[config.mk]
export PLATFORM = ihp-sg13g2
export DESIGN_NAME = projection_reader
export DESIGN_NICKNAME = d
export VERILOG_FILES = /design/src/rtl/projection_reader_pkg.sv /design/src/rtl/projection_reader_pipe_delay.sv /design/src/rtl/projection_reader.sv
export SDC_FILE = /design/constraint.sdc
export NUM_CORES = 1
export LEC_CHECK = 0
export BUFFER_PORTS_ARGS = -buffer_cell sg13g2_buf_1
export CELL_PAD_IN_SITES_DETAIL_PLACEMENT = 0
export CELL_PAD_IN_SITES_GLOBAL_PLACEMENT = 1
export CORE_MARGIN = 24
export CORE_UTILIZATION = 47
export DETAILED_ROUTE_END_ITERATION = 10
export MAX_ROUTING_LAYER = Metal4
export PLACE_DENSITY_LB_ADDON = 0.1
export SLEW_MARGIN = 20
export SYNTH_ARGS = -nofsm -noshare
export SYNTH_HDL_FRONTEND = slang
export SYNTH_SLANG_ARGS = --single-unit
[constraint.sdc]
create_clock -name clk -period 5.4 [get_ports clk]
set_input_delay 0.27 -clock clk [delete_from_list [all_inputs] [get_ports clk]]
set_output_delay 0.27 -clock clk [all_outputs]
set_load 0.01 [all_outputs]
[src/rtl/projection_reader_pkg.sv]
// Shared constants and types for the projection_reader slice: word widths,
// the reader state enum and the read tag carried alongside each issued address.
package proj_pkg;

  localparam int PROJ_W    = 54;
  localparam int BX_W      = 4;
  localparam int NUM_W     = 6;
  // Largest index width whose full count (2**MEM_SIZE) still fits in NUM_W bits.
  localparam int IDX_MAX_W = NUM_W - 1;

  typedef enum logic [1:0] {
    IDLE,
    FETCH,
    READ
  } state_e;

  typedef struct packed {
    logic                 valid;
    logic [IDX_MAX_W-1:0] index;
  } tag_t;

endpackage

[src/rtl/projection_reader_pipe_delay.sv]
// Fixed-depth register delay line with async reset and a synchronous clear,
// used for the start->done chain and the read-tag alignment pipe.
module pipe_delay #(
  parameter int STAGES = 1,
  parameter int WIDTH  = 1
) (
  input  logic             clk_i,
  input  logic             rst_i,
  input  logic             clr_i,
  input  logic [WIDTH-1:0] d_i,
  output logic [WIDTH-1:0] q_o
);

  logic [WIDTH-1:0] stage_q [STAGES];

  always_ff @(posedge clk_i or posedge rst_i) begin
    if (rst_i) begin
      for (int i = 0; i < STAGES; i++) stage_q[i] <= '0;
    end else if (clr_i) begin
      for (int i = 0; i < STAGES; i++) stage_q[i] <= '0;
    end else begin
      stage_q[0] <= d_i;
      for (int i = 1; i < STAGES; i++) stage_q[i] <= stage_q[i-1];
    end
  end

  assign q_o = stage_q[STAGES-1];

endmodule

[src/rtl/projection_reader.sv]
// Fetches a BX's projection count, then sweeps its projection memory and emits
// one aligned word per cycle. Define PROJ_READER_STATS_EN for the stat counters.
module projection_reader
  import proj_pkg::*;
#(
  parameter int MEM_SIZE = 5,
  parameter int TMUX     = 16,
  parameter int NUM_LAT  = 1,
  parameter int DATA_LAT = 3
) (
  input  logic                     clk,
  input  logic                     reset,
  input  logic [1:0]               start,
  output logic [1:0]               done,
  input  logic [NUM_W-1:0]         number_in,
  input  logic [PROJ_W-1:0]        proj_in,
  output logic [MEM_SIZE+BX_W-1:0] read_add,
  output logic [PROJ_W-1:0]        proj_out,
  output logic                     proj_valid,
  output logic [MEM_SIZE-1:0]      proj_index,
  output logic                     truncated
`ifdef PROJ_READER_STATS_EN
  ,
  output logic [15:0]              stat_count,
  output logic [7:0]               stat_trunc
`endif
);

  localparam int CW    = MEM_SIZE + 1;
  localparam int AW    = MEM_SIZE + BX_W;
  localparam int BUD_W = $clog2(TMUX) + 1;
  localparam int FW    = $clog2(NUM_LAT + 1) + 1;
  localparam int LIMIT = TMUX - NUM_LAT - DATA_LAT - 1;
  localparam int MAXN  = 2 ** MEM_SIZE;

  state_e              state_q, state_d;
  logic [BX_W-1:0]     rd_bx_q, rd_bx_d;
  logic [AW-1:0]       read_add_q, read_add_d;
  logic [CW-1:0]       n_q, n_d;
  logic [CW-1:0]       idx_q, idx_d;
  logic [BUD_W-1:0]    bud_q, bud_d;
  logic [FW-1:0]       fcnt_q, fcnt_d;
  tag_t                issue_q, issue_d;
  logic                trunc_q, trunc_d;
  logic [PROJ_W-1:0]   proj_out_q, proj_out_d;
  logic                proj_valid_q, proj_valid_d;
  logic [MEM_SIZE-1:0] proj_index_q, proj_index_d;
  logic [MEM_SIZE:0]   tag_out;

  always_comb begin
    state_d      = state_q;
    rd_bx_d      = rd_bx_q;
    read_add_d   = read_add_q;
    n_d          = n_q;
    idx_d        = idx_q;
    bud_d        = bud_q;
    fcnt_d       = fcnt_q;
    issue_d      = '0;
    trunc_d      = 1'b0;
    proj_valid_d = tag_out[MEM_SIZE];
    proj_index_d = tag_out[MEM_SIZE-1:0];
    proj_out_d   = tag_out[MEM_SIZE] ? proj_in : proj_out_q;

    if (start[0]) begin
      // A new BX abandons any sweep still running; tags already issued drain normally.
      rd_bx_d    = rd_bx_q + 1'b1;
      read_add_d = {rd_bx_d, {MEM_SIZE{1'b0}}};
      state_d    = FETCH;
      bud_d      = '0;
      fcnt_d     = '0;
      idx_d      = '0;
      trunc_d    = (state_q != IDLE);
    end else begin
      unique case (state_q)
        FETCH: begin
          if (fcnt_q == FW'(NUM_LAT)) begin
            n_d     = (int'(number_in) > MAXN) ? CW'(MAXN) : CW'(number_in);
            trunc_d = (int'(number_in) > MAXN);
            idx_d   = '0;
            state_d = (n_d == '0) ? IDLE : READ;
          end else begin
            fcnt_d = fcnt_q + 1'b1;
          end
        end
        READ: begin
          if (bud_q == BUD_W'(LIMIT)) begin
            state_d = IDLE;
            trunc_d = (idx_q < n_q);
          end else begin
            read_add_d    = {rd_bx_q, idx_q[MEM_SIZE-1:0]};
            issue_d.valid = 1'b1;
            issue_d.index = IDX_MAX_W'(idx_q[MEM_SIZE-1:0]);
            idx_d         = idx_q + 1'b1;
            if (bud_q != '1) bud_d = bud_q + 1'b1;
            if (idx_d == n_q) state_d = IDLE;
          end
        end
        default: ;
      endcase
    end

    // Pipelined synchronous reset: wins over start[0] in the same cycle.
    if (start[1]) begin
      state_d      = IDLE;
      rd_bx_d      = '1;
      read_add_d   = '0;
      n_d          = '0;
      idx_d        = '0;
      bud_d        = '0;
      fcnt_d       = '0;
      issue_d      = '0;
      trunc_d      = 1'b0;
      proj_valid_d = 1'b0;
      proj_index_d = '0;
      proj_out_d   = '0;
    end
  end

  always_ff @(posedge clk or posedge reset) begin
    if (reset) begin
      state_q      <= IDLE;
      rd_bx_q      <= '1;
      read_add_q   <= '0;
      n_q          <= '0;
      idx_q        <= '0;
      bud_q        <= '0;
      fcnt_q       <= '0;
      issue_q      <= '0;
      trunc_q      <= 1'b0;
      proj_out_q   <= '0;
      proj_valid_q <= 1'b0;
      proj_index_q <= '0;
    end else begin
      state_q      <= state_d;
      rd_bx_q      <= rd_bx_d;
      read_add_q   <= read_add_d;
      n_q          <= n_d;
      idx_q        <= idx_d;
      bud_q        <= bud_d;
      fcnt_q       <= fcnt_d;
      issue_q      <= issue_d;
      trunc_q      <= trunc_d;
      proj_out_q   <= proj_out_d;
      proj_valid_q <= proj_valid_d;
      proj_index_q <= proj_index_d;
    end
  end

  // Tag leaves the pipe in the same cycle its RAM word appears on proj_in.
  pipe_delay #(.STAGES(DATA_LAT), .WIDTH(MEM_SIZE + 1)) u_tag_pipe (
    .clk_i (clk),
    .rst_i (reset),
    .clr_i (start[1]),
    .d_i   ({issue_q.valid, issue_q.index[MEM_SIZE-1:0]}),
    .q_o   (tag_out)
  );

  // Not cleared by start[1], so the pipelined reset itself propagates down the chain.
  pipe_delay #(.STAGES(TMUX), .WIDTH(2)) u_done_pipe (
    .clk_i (clk),
    .rst_i (reset),
    .clr_i (1'b0),
    .d_i   (start),
    .q_o   (done)
  );

  assign read_add   = read_add_q;
  assign proj_out   = proj_out_q;
  assign proj_valid = proj_valid_q;
  assign proj_index = proj_index_q;
  assign truncated  = trunc_q;

`ifdef PROJ_READER_STATS_EN
  logic [15:0] stat_count_q;
  logic [7:0]  stat_trunc_q;

  always_ff @(posedge clk or posedge reset) begin
    if (reset) begin
      stat_count_q <= '0;
      stat_trunc_q <= '0;
    end else if (start[1]) begin
      stat_count_q <= '0;
      stat_trunc_q <= '0;
    end else begin
      if (proj_valid_q && (stat_count_q != '1)) stat_count_q <= stat_count_q + 1'b1;
      if (trunc_q && (stat_trunc_q != '1)) stat_trunc_q <= stat_trunc_q + 1'b1;
    end
  end

  assign stat_count = stat_count_q;
  assign stat_trunc = stat_trunc_q;
`endif

endmodule

==> reports/metrics.cfg <==
[run_status]
outcome=finished with violations
violations=max-fanout violations

[power_and_ir_drop]
peakVddDrop_uv=1550
leakagePower_nw=635
power_density_mw_per_mm2=211

[layout]
areaGrowthSynthToFinish_pct=25.2
drive_gt1_share_pct=7.30
insertedDiodeCount=0
final_cell_area_mm2=0.0135
nets=810
final_util_pct=60.5

[synth]
synth_ff_type=dfrbpq_1
ys_seq_area_share_pct=68.4
synth_warnings=1
syn_area_mm2=0.0108
ys_types=31
syn-instance-count=532
yosys.area.top_type=dfrbpq_1
synth_most_common_cell=dfrbpq_1
synthTopCellsByArea=dfrbpq_1 68%, a21oi_1 5.7%, nand2b_1 5.1%, nand2_1 4.4%, nor2b_1 2.7%
synth.top_cell.area_share_pct=68.4
syn_area_per_cell_um2=20.3
synth_top_cells_by_count=151 x dfrbpq_1, 68 x a21oi_1, 66 x nand2_1
synth_fp_nets=596
ys_ff_latch=151

[drt]
drtPass1Iterations=5
vias=4320
vias_per_cell=5.74
drtAntennaViolNets=0
metal3_length_um=9280
drc=0
metal4_length_um=192
postRouteWirelength_um=20400
drt-initial-drc-count=176
wl_per_cell_um=27.0
wl_metal2_um=10900

[critical_path]
cp_slowest_cell=a21oi_1
crit_type=reg -> reg
crit_path_max_fanout=8
path_delay_family=compound AO/OA/AOI/OAI gates
crit_cells=6
path_buf_inv=1
path_cells=nand2b_2 -> or3_1 -> a21oi_1 -> buf_1 -> nor3_1 -> a21o_1
slowest_delay_ns=0.34
worst_setup_path_start_kind=flop
r2r_cells=6
cp.required_ns=5.64
cp-end-kind=flop
crit_arrival_ns=1.65

[grt]
grt_pass1_wl_um=31500
antenna_found_initial=0
grt.overflow.total=0
track_usage_pct=9.63
grt_max_degree=17
grt_pass1_vias=4589

[timing]
setup_viol=0
drv_fanout=1
timing.final.ws_setup_ns=3.99
fin_crit_ns=1.41
max_slew_margin_pct=80.3
fmax_ghz=0.711
hold_viol_final=0
rsz0062_at_grt=no
worst_slew_pin_slew_ns=0.494
period_share_pct=26.0
drv_slew=0
worst_clock_skew_ns=0.00613
tns_ns=0

[clock_tree]
cts.clk_slew.worst_paths_ns=0.02
post_cts_resized=0
numCtsBuffers=49
htree_levels=5
cts_tree=done
cts_hold_buf=0
cts.sinks=151
root_buffer=buf_8
cts_buffer_depth=3
cts_setup_buffers=0
clock_latency_ns=0.36

[floorplanning]
die_h_um=200
ioPinCount=136
design.core.area_mm2=0.0224
well_tap_count=0
die-width_um=200
rows=39
start_util_pct=48.4
die_area_mm2=0.0399

[placement]
placed_area_mm2=0.0120
hpwl_um=15700
place_congestion=0.686
portBuffers=135
dpl_worst_slack_ns=3.72

[hold_path]
holdPathStages=3
min_path_type=in -> reg

[job]
cap_viol_max_count=0

[power by group]
| group | switching [mW] | internal, mW | total (mW) |
|---|---|---|---|
| Sequential | 0.00511 | 1.53 | 1.54 |
| Combinational | 0.0390 | 0.0209 | 0.0600 |
| Clock | 0.375 | 0.882 | 1.26 |
[per-stage QoR]
stage / total power [mW] / std cells / hold slack (ns)
after floorplan: 1.59 / 532 / 0.184
after global placement: 1.61 / 695 / 0.184
after detailed placement: 1.61 / 695 / 0.184
after CTS: 2.87 / 753 / 0.0438
after global routing: 2.93 / 753 / 0.0477
final: 2.85 / 753 / 0.0735
[kinds of logic (layout without fill, tap and decap cells)]
kind of cell	Yosys count	in the layout	synth area share, %
xor+xnor	10	10	1.34
flops	151	151	68.4
buf+inv	48	269	3.12
mux	2	2	0.336
compound gates	105	105	9.19
simple gates	216	216	17.6
[area by class of cell]
cell class	count	area [µm²]
Clock buffer	49	1500
Multi-Input combinational cell	333	3080
Sequential cell	151	7400
Fill cell	1138	8830
Timing Repair Buffer	196	1420
Clock inverter	9	49.0
Inverter	15	83.5
[sequential cells by signal (all words and copies together), names as in the netlist, 6 cells and up]
signal,count
proj_out,54
u_tag_pipe.q_o,6
n_q,6
issue_q,6
idx_q,6
u_tag_pipe.stage_q,12
read_add,9
u_done_pipe.stage_q,30
[cells in the final DEF, fill, tap and decap left out, drive strengths merged]
cell	n
xor2	4
or3	3
and2	3
or4	4
nand2	66
nor3	10
a221oi	3
o21ai	23
or2	2
and3	3
inv	24
nand2b	63
buf	245
nand3	4
a22oi	8
nor2	16
nand3b	7
nand4	2
a21oi	68
mux2	2
dfrbpq	151
nor2b	33
a21o	3
xnor2	6
[routing by layer]
metal / part of all wire [%] / global-route usage [%] / vias up
Metal5: 0 / - / -
Metal3: 46 / 11.3 / 32
Metal1: - / - / 2319
Metal4: 0.94 / 0 / 0
Metal2: 53 / 17.1 / 1969
[worst reg2reg max path, stage by stage, from the launching register on]
cell and delay [ns]:
dfrbpq_1 0.20, nand2b_2 0.14, or3_1 0.20, a21oi_1 0.34, buf_1 0.23, nor3_1 0.07, a21o_1 0.11
[final timing paths]
path                       slack [ns]                         startpoint                                 to
hold reg to reg                  0.19  u_done_pipe.stage_q[22]$_DFF_PP0_  u_done_pipe.stage_q[20]$_DFF_PP0_
setup reg to reg                 3.99               bud_q[4]$_DFFE_PP0P_            read_add[5]$_DFFE_PP0P_
hold / removal                   0.07                         proj_in[6]            proj_out[6]$_DFFE_PP0P_
setup / recovery                 3.99               bud_q[4]$_DFFE_PP0P_            read_add[5]$_DFFE_PP0P_
max in group asynchronous        4.12                              reset  u_done_pipe.stage_q[21]$_DFF_PP0_
min in group asynchronous        0.17                              reset           proj_out[38]$_DFFE_PP0P_
No activity file was read; power rests on OpenSTA's default activity.
